<file path="src/rtl/mld_cyclic_decoder.sv">
// Serial one-step majority-logic decoder for an N-bit cyclic code: six check-sums orthogonal on the MSB,
// threshold flip, rotate, N steps per codeword. Define MLD_ERR_COUNT_EN to add the err_count output.
module mld_cyclic_decoder #(
    parameter int              N       = 7,
    parameter logic [6*N-1:0]  CS_MASK = {7'h41, 7'h42, 7'h44, 7'h48, 7'h50, 7'h60},
    parameter int              THRESH  = 4
) (
    input  logic         clk,
    input  logic         rst,
    input  logic         in_valid,
    output logic         in_ready,
    input  logic [N-1:0] codeword_in,
    output logic         out_valid,
    input  logic         out_ready,
    output logic [N-1:0] codeword_out,
    output logic         err_flag,
`ifdef MLD_ERR_COUNT_EN
    output logic [$clog2(N+1)-1:0] err_count,
`endif
    output logic         busy
);

    localparam int         STEP_W = $clog2(N);
    localparam int         CNT_W  = $clog2(N + 1);
    localparam logic [2:0] THR    = 3'(THRESH);

    typedef enum logic [1:0] {IDLE, RUN, DONE} state_t;

    state_t              state_q, state_d;
    logic [N-1:0]        reg_q, reg_d;
    logic [STEP_W-1:0]   step_q, step_d;
    logic                err_q, err_d;
    logic [CNT_W-1:0]    ecnt_q, ecnt_d;

    logic [5:0]          s;
    logic [2:0]          cnt;
    logic                flip;

    // One shared threshold stage evaluates whichever bit currently sits in the MSB.
    always_comb begin
        s   = '0;
        cnt = '0;
        for (int k = 0; k < 6; k++) begin
            s[k] = ^(reg_q & CS_MASK[k*N +: N]);
            cnt  = cnt + {2'b00, s[k]};
        end
        flip = (cnt >= THR);
    end

    always_comb begin
        state_d = state_q;
        reg_d   = reg_q;
        step_d  = step_q;
        err_d   = err_q;
        ecnt_d  = ecnt_q;
        case (state_q)
            IDLE: begin
                if (in_valid) begin
                    reg_d   = codeword_in;
                    step_d  = '0;
                    err_d   = 1'b0;
                    ecnt_d  = '0;
                    state_d = RUN;
                end
            end
            RUN: begin
                // Corrected MSB rotates into bit 0, so later check-sums see it already fixed.
                reg_d  = {reg_q[N-2:0], reg_q[N-1] ^ flip};
                err_d  = err_q | flip;
                ecnt_d = ecnt_q + CNT_W'(flip);
                step_d = step_q + 1'b1;
                if (step_q == STEP_W'(N - 1)) begin
                    state_d = DONE;
                end
            end
            DONE: begin
                if (out_ready) begin
                    state_d = IDLE;
                end
            end
            default: state_d = IDLE;
        endcase
    end

    always_ff @(posedge clk or posedge rst) begin
        if (rst) begin
            state_q <= IDLE;
            reg_q   <= '0;
            step_q  <= '0;
            err_q   <= 1'b0;
            ecnt_q  <= '0;
        end else begin
            state_q <= state_d;
            reg_q   <= reg_d;
            step_q  <= step_d;
            err_q   <= err_d;
            ecnt_q  <= ecnt_d;
        end
    end

    assign in_ready     = (state_q == IDLE);
    assign out_valid    = (state_q == DONE);
    assign busy         = (state_q != IDLE);
    assign codeword_out = reg_q;
    assign err_flag     = err_q;

`ifdef MLD_ERR_COUNT_EN
    assign err_count = ecnt_q;
`else
    logic unused_ecnt;
    assign unused_ecnt = ^ecnt_q;
`endif

endmodule

</file>
<file path="config.mk">
export PLATFORM = asap7
export DESIGN_NAME = mld_cyclic_decoder
export DESIGN_NICKNAME = d
export VERILOG_FILES = /design/src/rtl/mld_cyclic_decoder.sv
export SDC_FILE = /design/constraint.sdc
export NUM_CORES = 1
export LEC_CHECK = 0
export ABC_CLOCK_PERIOD_IN_PS = 390
export BUFFER_PORTS_ARGS = -buffer_cell BUFx3_ASAP7_75t_R
export CORE_MARGIN = 3
export CORE_UTILIZATION = 50
export CORNER = TC
export CTS_CLUSTER_DIAMETER = 10
export CTS_CLUSTER_SIZE = 20
export DETAILED_ROUTE_END_ITERATION = 8
export PLACE_DENSITY = 0.8
export SKIP_CTS_REPAIR_TIMING = 1
export SLEW_MARGIN = 10
export SYNTH_ARGS = -nofsm -noshare
export SYNTH_HDL_FRONTEND = slang
export SYNTH_SLANG_ARGS = --single-unit
</file>
<file path="constraint.sdc">
# times in ps, capacitances in fF
create_clock -name clk -period 390 [get_ports clk]
set_input_delay 39 -clock clk [delete_from_list [all_inputs] [get_ports clk]]
set_output_delay 39 -clock clk [all_outputs]
set_load 1 [all_outputs]
</file>
== Word-level counts from Yosys, hierarchy flattened ==
Index checks and enable logic that the tools add are counted.

* Bits in registers: 13
* Input bits: 11
* Output and inout port bits: 11
* Word-level logic and storage cells: 40

* $add $sub $neg: 6
* Order comparisons: 1
* Equal/unequal tests: 6
* Mux-type cells: 10
* Bitwise gates (word level): 2
* Reduce and logical (&&, ||, !) cells: 11

{| class="wikitable"
|+ Operators with widths
! kind !! number
|-
| $reduce_xor A7 Y1 || 6
|-
| $pmux W7 S2 || 1
|-
| $add A3 B1 Y3 || 3
|-
| $mux W7 || 1
|-
| $mux W2 || 3
|-
| $pmux W2 S3 || 1
|-
| $pmux W3 S2 || 1
|-
| $ne A2 B2 Y1 const B || 2
|-
| $reduce_bool A2 Y1 || 2
|-
| $add A2 B1 Y3 || 1
|-
| $add A3 B1 Y3 const B || 1
|-
| $eq A3 B3 Y1 const B || 1
|-
| $ge A3 B3 Y1 const B || 1
|-
| $mux W3 || 1
|-
| $reduce_and A3 Y1 || 1
|-
| $add A1 B1 Y2 || 1
|-
| $eq A2 B1 Y1 const B || 1
|-
| $eq A2 B2 Y1 const B || 1
|-
| $logic_not A2 Y1 || 1
|-
| $ne A2 B1 Y1 const B || 1
|-
| $pmux W1 S2 || 1
|-
| $reduce_and A2 Y1 || 1
|-
| $mux W1 || 1
|-
| $or A1 B1 Y1 || 1
|-
| $xor A1 B1 Y1 || 1
|}

== Logic depth before layout (Yosys ltp) ==
Gate-level depths: netlist of the first run.

* Depth after elaboration: 9
* Mapped depth: 8
* Gate-level depth less buffers: 7

== Worst setup path before layout of the first run ==
Ideal clock, no wire load.

* Kind: register -> register
* Start point: register reg_q[6], in the netlist codeword_out[6]
* End point: register reg_q[0], in the netlist codeword_out[0]
* Library setup time: 28.0 ps
* Arrival time: 347.5 ps
* Data required time: 362.0 ps
* Path slack: 14.4 ps
* Cell stages (with the launch flop): 9
* Path buffers: 1
* Clock period less this slack: 375.6 ps
* Cell sequence: DFFASRHQNx1 BUFx4f XNOR2x2 XNOR2x2 FAx1 NAND3x1 OA211x2 OR4x1 AOI221x1

* Word-level cells in the longest chain between the ends: 9

{| class="wikitable"
|+ RTL lines
! what !! line !! RTL
|-
| start, declared || 30 || <nowiki>logic [N-1:0] reg_q, reg_d;</nowiki>
|-
| start signal, assigned || 94 || <nowiki>reg_q <= reg_d;</nowiki>
|-
| $reduce_xor A7 Y1 || 44 || <nowiki>s[k] = ^(reg_q & CS_MASK[k*N +: N]);</nowiki>
|-
| $add A1 B1 Y2 || 45 || <nowiki>cnt = cnt + {2'b00, s[k]};</nowiki>
|-
| $add A2 B1 Y3 || 45 ||
|-
| $add A3 B1 Y3 (3 in a row) || 45 ||
|-
| $ge A3 B3 Y1 || 47 || <nowiki>flip = (cnt >= THR);</nowiki>
|-
| $xor A1 B1 Y1 * || 68 || <nowiki>reg_d = {reg_q[N-2:0], reg_q[N-1] ^ flip};</nowiki>
|-
| $pmux W7 S2 * || 56 || <nowiki>case (state_q)</nowiki>
|}

Mark *: on every way between the ends. The rest lies on a longest branch, timed or not.
A chain may end at the register's enable or synchronous reset.

== Worst setup path after layout of the first run ==
* Start point: register reg_q[2], in the netlist codeword_out[2]
* End point: register reg_q[0], in the netlist codeword_out[0]

* Word-level cells in the longest chain between the ends: 7

{| class="wikitable"
|+ RTL lines
! what !! line
|-
| $reduce_xor A7 Y1 || 44
|-
| $add A3 B1 Y3 (3 in a row) || 45
|-
| $ge A3 B3 Y1 || 47
|-
| $xor A1 B1 Y1 || 68
|-
| $pmux W7 S2 || 56
|}

Every way passes these cells.

==> impl_metrics.yaml, run 1 <==
setup_path:
  start_kind: "flip-flop"
  path_class: "reg2reg"
  required_ps: 413
  rrSetupSlack_ps: 25
  crit_slowest_cell: "FAx1"
  crit_fanout: 5
  cpPeakStageDelay_ps: 97
  path_buf_inv: 0
  cp.arrival_ps: 388
  crit_path_end_kind: "flip-flop"
  cp.depth: 7
  crit_chain: "XNOR2x2 > XNOR2x2 > FAx1 > NAND3x1 > OA211x2 > OR4x1 > AOI221x1"
  worst_path_most_repeated_cell: "XNOR2x2"
  critical-path-top-delay-family: "adder cells"
  r2r_end: "codeword_out[0]"
  r2r_start: "codeword_out[2]"
  ff2ff_path_depth: 7
die:
  die_w_microns: 11.0
  dieArea_sq_um: 122
  die_h_microns: 11.0
  floorplan.core_area_sq_um: 22.8
  start_util_pct: 55.8
  io_pins: 22
  num_rows: 17
global_routing:
  track_usage_pct: 2.82
  grt_max_degree: 14
  grt_pass1_wl_microns: 444
  overflow: 0
  grt_pass1_vias: 925
logic_synthesis:
  synth_commonest_cells: "INVx1, DFFASRHQNx1, OA211x2, OR3x1, AOI21x1"
  synth_seq_cells: 13
  synth_top_area_share_pct: 38.7
  dominantRegCellSynth: "DFFASRHQNx1"
  synth_area_leader_cell: "DFFASRHQNx1"
  post_synth.cell_area_avg_sq_um: 0.133
  yosysMostFrequentCell: "INVx1"
  synthTopCellsByArea: "DFFASRHQNx1, INVx1, OA211x2"
  synth.distinct_cells: 28
  seq_area_frac_synth_pct: 38.7
  netlist_instances: 96
  ys_async_sr_fraction_pct: 100
  ys_warn_count: 1
  syn_area_sq_um: 12.7
drt:
  vias: 945
  routed_wl_microns: 275
  dr.pass1.iters: 2
  viasPerCell: 5.63
  drc_errors: 0
  avgRoutedWirePerCell_microns: 1.64
  drtIter0Drc: 23
  ant_nets: 0
placement:
  post-dp-hpwl_microns: 234
  place.gp.congestion: 0.461
  post_dp_cell_area_sq_um: 16.1
  place.port_buffers: 21
cells_and_area:
  fin_area_sq_um: 16.4
  areaGrowthSynthToFinish_pct: 29.0
  num_antenna_cells: 0
  fillers: 138
  drive_above_1_share_pct: 38.1
  fin_nets: 147
clock_network:
  cts-root-buf: "BUFx2"
  insertion_delay_ps: 42
  clock_path_buffers: 2
  cts_tree: "done"
  cts_htree_levels: 1
  cts_made_buffers: 3
  cts_sinks: 13
  clk_pin_slew_worst_paths_ps: 24
sta:
  skew_ps: 2.63
  fmax_mhz: 2740
  post-route-period-util_pct: 93.6
  slew_headroom_pct: 60.4
  worst_pin_slew_ps: 127
  period_needed_ps: 365
  rsz0062_at_grt: "no"
  whs_ps: 16.0
  hold_violations: 0
  slew_viol_final: 0
  final.setup.tns_ps: 0
  setup_viol: 0
hold_path:
  hold_path.class: "in2async"
run_status:
  status: "finished, final reports clean"
flow_run:
  maxCapViolCount: 0
-- through the flow --
| stage | instances | worst slack [ps] | utilization [%] |
|---|---|---|---|
| CTS | 168 | 22.9 | 72.0 |
| finish | 168 | 25.0 | 72.0 |
| global route | 168 | 9.26 | 72.0 |
| global placement | 164 | 31.1 | 70.7 |
| detailed placement | 164 | 21.2 | 70.7 |
| floorplan | 108 | 14.4 | - |
-- worst max path at each step --
stage | slack, ps | to | start
final | 25 | codeword_out[0] | codeword_out[2]
after global routing | 9 | codeword_out[0] | codeword_out[2]
after CTS | 23 | codeword_out[0] | codeword_out[2]
after detailed placement | 21 | codeword_out[0] | codeword_out[2]
after global placement | 31 | codeword_out[0] | codeword_out[4]
after floorplan | 14 | codeword_out[0] | codeword_out[6]
-- worst register-to-register path, stage by stage, from the launching register on --
cell and delay [ps]:
DFFASRHQNx1 66, XNOR2x2 34, XNOR2x2 37, FAx1 97, NAND3x1 17, OA211x2 41
OR4x1 38, AOI221x1 16
-- area by class of cell --
type | count | area [sq um] | area share, %
repair buffers | 25 | 2.19 | 13.3
multi-input cells | 54 | 6.34 | 38.6
well taps | 34 | 0.991 | 6.04
tie cells | 13 | 0.569 | 3.46
clock buffers | 4 | 0.292 | 1.78
inverters | 25 | 1.11 | 6.75
flip-flops and latches | 13 | 4.93 | 30.0
-- cells in the final DEF (no fill, tap or decap), drive strengths merged, types with 2 or more instances in the layout --
master	instances
XNOR2	6
OR3	7
AND2	3
INV	25
DFFASRHQN	13
MAJ	2
OA21	2
BUF	29
AND3	5
AOI21	6
OA211	7
NAND2	2
AO21	3
OR4	2
TIEHI	13
-- flip-flops by register name, summed over array words and instances (netlist names) --
register,flops
codeword_out,7
err_flag,1
state_q,2
step_q,3
-- cell families (layout without fill, tap and decap cells) --
logic type                 after synthesis  in the layout  share of synthesized area [%]
other                                    1             13                          0.344
xor gates and xnor gates                 7              7                           8.93
and+or+nand+nor                         21             21                           15.8
AOI/OAI and AO/OA                       23             23                           21.4
DFF                                     13             13                           38.7
adders and majority gates                3              3                           3.67
buffers and inverters                   28             54                           11.1
-- metal layers --
layer  track usage [%]  routed length, microns  vias up
M1                   -                       -      375
M2                5.36                      85      490
M3                5.43                     135       62
M4                1.69                      36       18
M5                1.38                      19        0
M6                   0                       0        0
M7                   0                       0        -
Power of run 1 is left out: the tool's default activity adds up to more than one toggle a clock period on the data nets, which glitch-free logic cannot reach.
==> run 2, diff against run 1 <==
--- a/config.mk
+++ b/config.mk
@@ -6,14 +6,14 @@
 export NUM_CORES = 1
 export LEC_CHECK = 0
 export ABC_CLOCK_PERIOD_IN_PS = 390
-export BUFFER_PORTS_ARGS = -buffer_cell BUFx3_ASAP7_75t_R
 export CORE_MARGIN = 3
 export CORE_UTILIZATION = 50
 export CORNER = TC
 export CTS_CLUSTER_DIAMETER = 10
 export CTS_CLUSTER_SIZE = 20
 export DETAILED_ROUTE_END_ITERATION = 8
-export PLACE_DENSITY = 0.8
+export DONT_BUFFER_PORTS = 1
+export PLACE_DENSITY = 0.73
 export SKIP_CTS_REPAIR_TIMING = 1
 export SLEW_MARGIN = 10
 export SYNTH_ARGS = -nofsm -noshare
==> run 2 against run 1 <==
Compared with the run above:
- global-route usage about the same
- final cell count decreased by 12%
- worst hold slack got worse by 15 ps
- setup slack improved by 1.4 ps
- non-clock buffer count decreased by 20
- clock-buffer cell count unchanged
- critical path depth unchanged
- via count decreased by 4.4%
==> impl_metrics.yaml, run 2 (same netlist as run 1, synthesis figures left out) <==
sta:
  period_needed_ps: 364
  slew_headroom_pct: 60.6
  setup_viol: 0
  skew_ps: 2.81
  rsz0062_at_grt: "no"
  worst_pin_slew_ps: 126
  post-route-period-util_pct: 93.2
  final.setup.tns_ps: 0
  slew_viol_final: 0
  hold_violations: 0
  fmax_mhz: 2750
global_routing:
  track_usage_pct: 2.82
  grt_pass1_vias: 879
  overflow: 0
  grt_pass1_wl_microns: 439
  grt_max_degree: 14
die:
  num_rows: 17
  die_h_microns: 11.0
  io_pins: 22
  die_w_microns: 11.0
  start_util_pct: 55.8
  floorplan.core_area_sq_um: 22.8
  dieArea_sq_um: 122
setup_path:
  rrSetupSlack_ps: 26
  crit_path_end_kind: "flip-flop"
  crit_end: "codeword_out[0]"
  ff2ff_path_depth: 7
  r2r_end: "codeword_out[0]"
  crit_slowest_cell: "FAx1"
  path_class: "reg2reg"
  crit_chain: "BUFx3 > XNOR2x2 > FAx1 > NAND3x1 > OA211x2 > OR4x1 > AOI221x1"
  cpPeakStageDelay_ps: 96
  worstSetupStartpoint: "codeword_out[6]"
  r2r_start: "codeword_out[6]"
  cp.arrival_ps: 387
  required_ps: 414
  crit_fanout: 7
  start_kind: "flip-flop"
placement:
  post-dp-hpwl_microns: 223
  place.gp.congestion: 0.481
  place.port_buffers: 0
drt:
  drtIter0Drc: 15
  routed_wl_microns: 275
  drc_errors: 0
  viasPerCell: 6.10
  avgRoutedWirePerCell_microns: 1.86
  dr.pass1.iters: 2
  vias: 903
  ant_nets: 0
clock_network:
  cts_htree_levels: 1
  cts-root-buf: "BUFx2"
  cts_made_buffers: 3
  insertion_delay_ps: 42
  clk_pin_slew_worst_paths_ps: 25
  clock_path_buffers: 2
  cts_sinks: 13
  cts_tree: "done"
cells_and_area:
  final_common_cell: "INVx1"
  fin_nets: 127
  layout_common_cells: "INVx1, DFFASRHQNx1, TIEHIx1"
  num_antenna_cells: 0
  drive_above_1_share_pct: 27.2
  areaGrowthSynthToFinish_pct: 15.1
  largest_reg_flops: 7
  fillers: 126
flow_run:
  maxCapViolCount: 0
run_status:
  status: "finished, final reports clean"
hold_path:
  hold_path.class: "in2async"
## run 2: cell count changes in the layout (fill, tap and decap cells not counted)
cell / change
BUFx3: -21
BUFx2: +1
## run 2: worst min-delay path by stage
| stage | startpoint | endpoint | cells after the start |
|---|---|---|---|
| 5_1_grt | rst | state_q[1] | 1 |
| 3_5_place_dp | out_ready | state_q[1] | 2 |
| 4_1_cts | out_ready | state_q[1] | 2 |
| 6_report | rst | codeword_out[3] | 1 |
| 3_3_place_gp | out_ready | state_q[1] | 2 |
| 2_1_floorplan | rst | codeword_out[0] | 1 |
## run 2: area by class of cell
cell class / instances / area [sq um] / share of cell area [%]
clock buffers: 4 / 0.292 / 1.99
tie cells: 13 / 0.569 / 3.88
repair buffers: 5 / 0.423 / 2.89
flip-flops and latches: 13 / 4.93 / 33.6
well taps: 34 / 0.991 / 6.77
multi-input cells: 54 / 6.34 / 43.3
inverters: 25 / 1.11 / 7.56
## run 2: worst max-delay path: cells and delay by family, from the launching register on
family                     cells  cell delay (ps)
adders and majority gates      1               96
xor gates and xnor gates       1               41
DFF                            1               65
and+or+nand+nor                2               54
buffers and inverters          1               32
AOI/OAI and AO/OA              2               57
## run 2: per-layer routing
metal	track usage [%]	vias up	wire length, microns
M1	-	334	-
M2	5.45	493	82
M6	0	0	0
M3	4.91	59	120
M5	1.77	0	27
M7	0	-	0
M4	1.88	17	44
## run 2: through the flow
step / instances / hold WS [ps] / worst slack (ps) / area (sq um) / util [%]
2_1_floorplan: 108 / 44.6 / 14.4 / 13.3 / -
3_3_place_gp: 143 / 50.1 / 29.1 / 14.3 / 62.7
3_5_place_dp: 143 / 50.4 / 23.7 / 14.3 / 62.7
4_1_cts: 147 / 0.726 / 25.6 / 14.6 / 63.9
5_1_grt: 148 / 3.67 / 14.3 / 14.7 / 64.3
6_report: 148 / 1.33 / 26.4 / 14.7 / 64.3
Power of run 2 is left out for the same reason.
==> run 3, diff against run 2 <==
--- a/config.mk
+++ b/config.mk
@@ -6,6 +6,7 @@
 export NUM_CORES = 1
 export LEC_CHECK = 0
 export ABC_CLOCK_PERIOD_IN_PS = 390
+export CORE_ASPECT_RATIO = 0.75
 export CORE_MARGIN = 3
 export CORE_UTILIZATION = 50
 export CORNER = TC
==> run 3 against run 2 <==
Compared with the run above:
- final cell count down 2.7%
- utilization down 2.1 points
- clock skew about the same
- setup slack worse by 4.4 ps
- first-iteration DRC count down 67%
- sequential cell count unchanged
- clock-buffer cell count unchanged
- fmax down 1.2%
- via count up 0.78%
- global-route usage down 0.13 points
- register-to-register slack worse by 4 ps
- worst hold slack worse by 0.51 ps
- largest cell class unchanged
- highest routed layer unchanged
==> impl_metrics.yaml, run 3 (same netlist as run 1, synthesis figures left out) <==
die:
  start_util_pct: 54.4
  die_h_microns: 10.4
  num_rows: 15
  io_pins: 22
  die_w_microns: 11.8
  floorplan.core_area_sq_um: 23.4
  dieArea_sq_um: 123
cells_and_area:
  fillers: 141
  layout_common_cells: "INVx1, DFFASRHQNx1, TIEHIx1"
  areaGrowthSynthToFinish_pct: 14.2
  fin_nets: 127
  drive_above_1_share_pct: 27.2
  final_common_cell: "INVx1"
  stdcell_count: 144
  num_antenna_cells: 0
  largest_reg_flops: 7
sta:
  slew_headroom_pct: 59.9
  timing.final.ws_setup_ps: 22.0
  hold_violations: 0
  final.setup.tns_ps: 0
  skew_ps: 2.79
  rsz0062_at_grt: "no"
  post-route-period-util_pct: 94.4
  setup_viol: 0
  slew_viol_final: 0
  worst_pin_slew_ps: 128
  fmax_mhz: 2720
  period_needed_ps: 368
setup_path:
  cp.arrival_ps: 391
  crit_fanout: 5
  required_ps: 413
  start_kind: "flip-flop"
  r2r_end: "codeword_out[0]"
  worstSetupStartpoint: "codeword_out[4]"
  r2r_start: "codeword_out[4]"
  ff2ff_path_depth: 7
  path_class: "reg2reg"
  rrSetupSlack_ps: 22
  crit_path_end_kind: "flip-flop"
  crit_end: "codeword_out[0]"
clock_network:
  clock_path_buffers: 2
  cts_made_buffers: 3
  clk_pin_slew_worst_paths_ps: 24
  cts_sinks: 13
  cts_htree_levels: 1
  cts_tree: "done"
  cts-root-buf: "BUFx2"
  insertion_delay_ps: 42
global_routing:
  grt_pass1_wl_microns: 409
  grt_max_degree: 14
  track_usage_pct: 2.70
  overflow: 0
  grt_pass1_vias: 838
hold_path:
  hold_path.class: "in2async"
placement:
  dpl_worst_slack_ps: 21.7
  place.gp.congestion: 0.464
  place.port_buffers: 0
  dp.cells: 139
  post-dp-hpwl_microns: 226
drt:
  drtIter0Drc: 5
  ant_nets: 0
  dr.pass1.iters: 4
  viasPerCell: 6.32
  vias: 910
  avgRoutedWirePerCell_microns: 1.89
  drc_errors: 0
  routed_wl_microns: 272
flow_run:
  maxCapViolCount: 0
run_status:
  status: "finished, final reports clean"
-- run 3: cell counts in the layout (fill, tap and decap cells not counted) --
Identical to the previous run, type by type.
-- run 3: stage by stage --
step / hold WS, ps / cell area, sq um / utilization (%)
floorplan: 44.6 / 13.3 / -
detailed placement: 50.6 / 14.2 / 60.6
global placement: 50.3 / 14.2 / 60.6
CTS: 1.15 / 14.5 / 61.8
global route: 3.02 / 14.5 / 62.1
finish: 0.819 / 14.5 / 62.1
-- run 3: area by class of cell --
type | instances | area, sq um | share of cell area (%)
multi-input cells | 54 | 6.34 | 43.6
clock buffers | 4 | 0.292 | 2.01
tie cells | 13 | 0.569 | 3.91
flip-flops and latches | 13 | 4.93 | 33.9
repair buffers | 5 | 0.423 | 2.91
inverters | 25 | 1.11 | 7.62
well taps | 30 | 0.875 | 6.02
-- run 3: how the worst min path moves through the flow --
| stage | startpoint | end | slack [ps] |
|---|---|---|---|
| 2_1_floorplan | rst | codeword_out[0] | 45 |
| 3_3_place_gp | out_ready | state_q[1] | 50 |
| 3_5_place_dp | out_ready | state_q[1] | 51 |
| 4_1_cts | out_ready | state_q[1] | 1 |
| 5_1_grt | rst | codeword_out[0] | 3 |
| 6_report | rst | codeword_out[0] | 0.8 |
-- run 3: per-layer routing --
layer  wire, microns  global-route usage, %  vias up
M1                 -                      -      335
M2                93                   5.05      492
M3               120                   4.64       65
M4                38                   2.08       18
M5                19                   1.66        0
M6                 0                      0        0
M7                 0                      0        -
-- run 3: worst max-delay path: stages (launching register included) --
cell	delay (ps)
DFFASRHQNx1	66
XNOR2x2	34
XNOR2x2	37
FAx1	98
NAND3x1	18
OA211x2	42
OR4x1	37
AOI221x1	16
Power of run 3 is left out for the same reason.
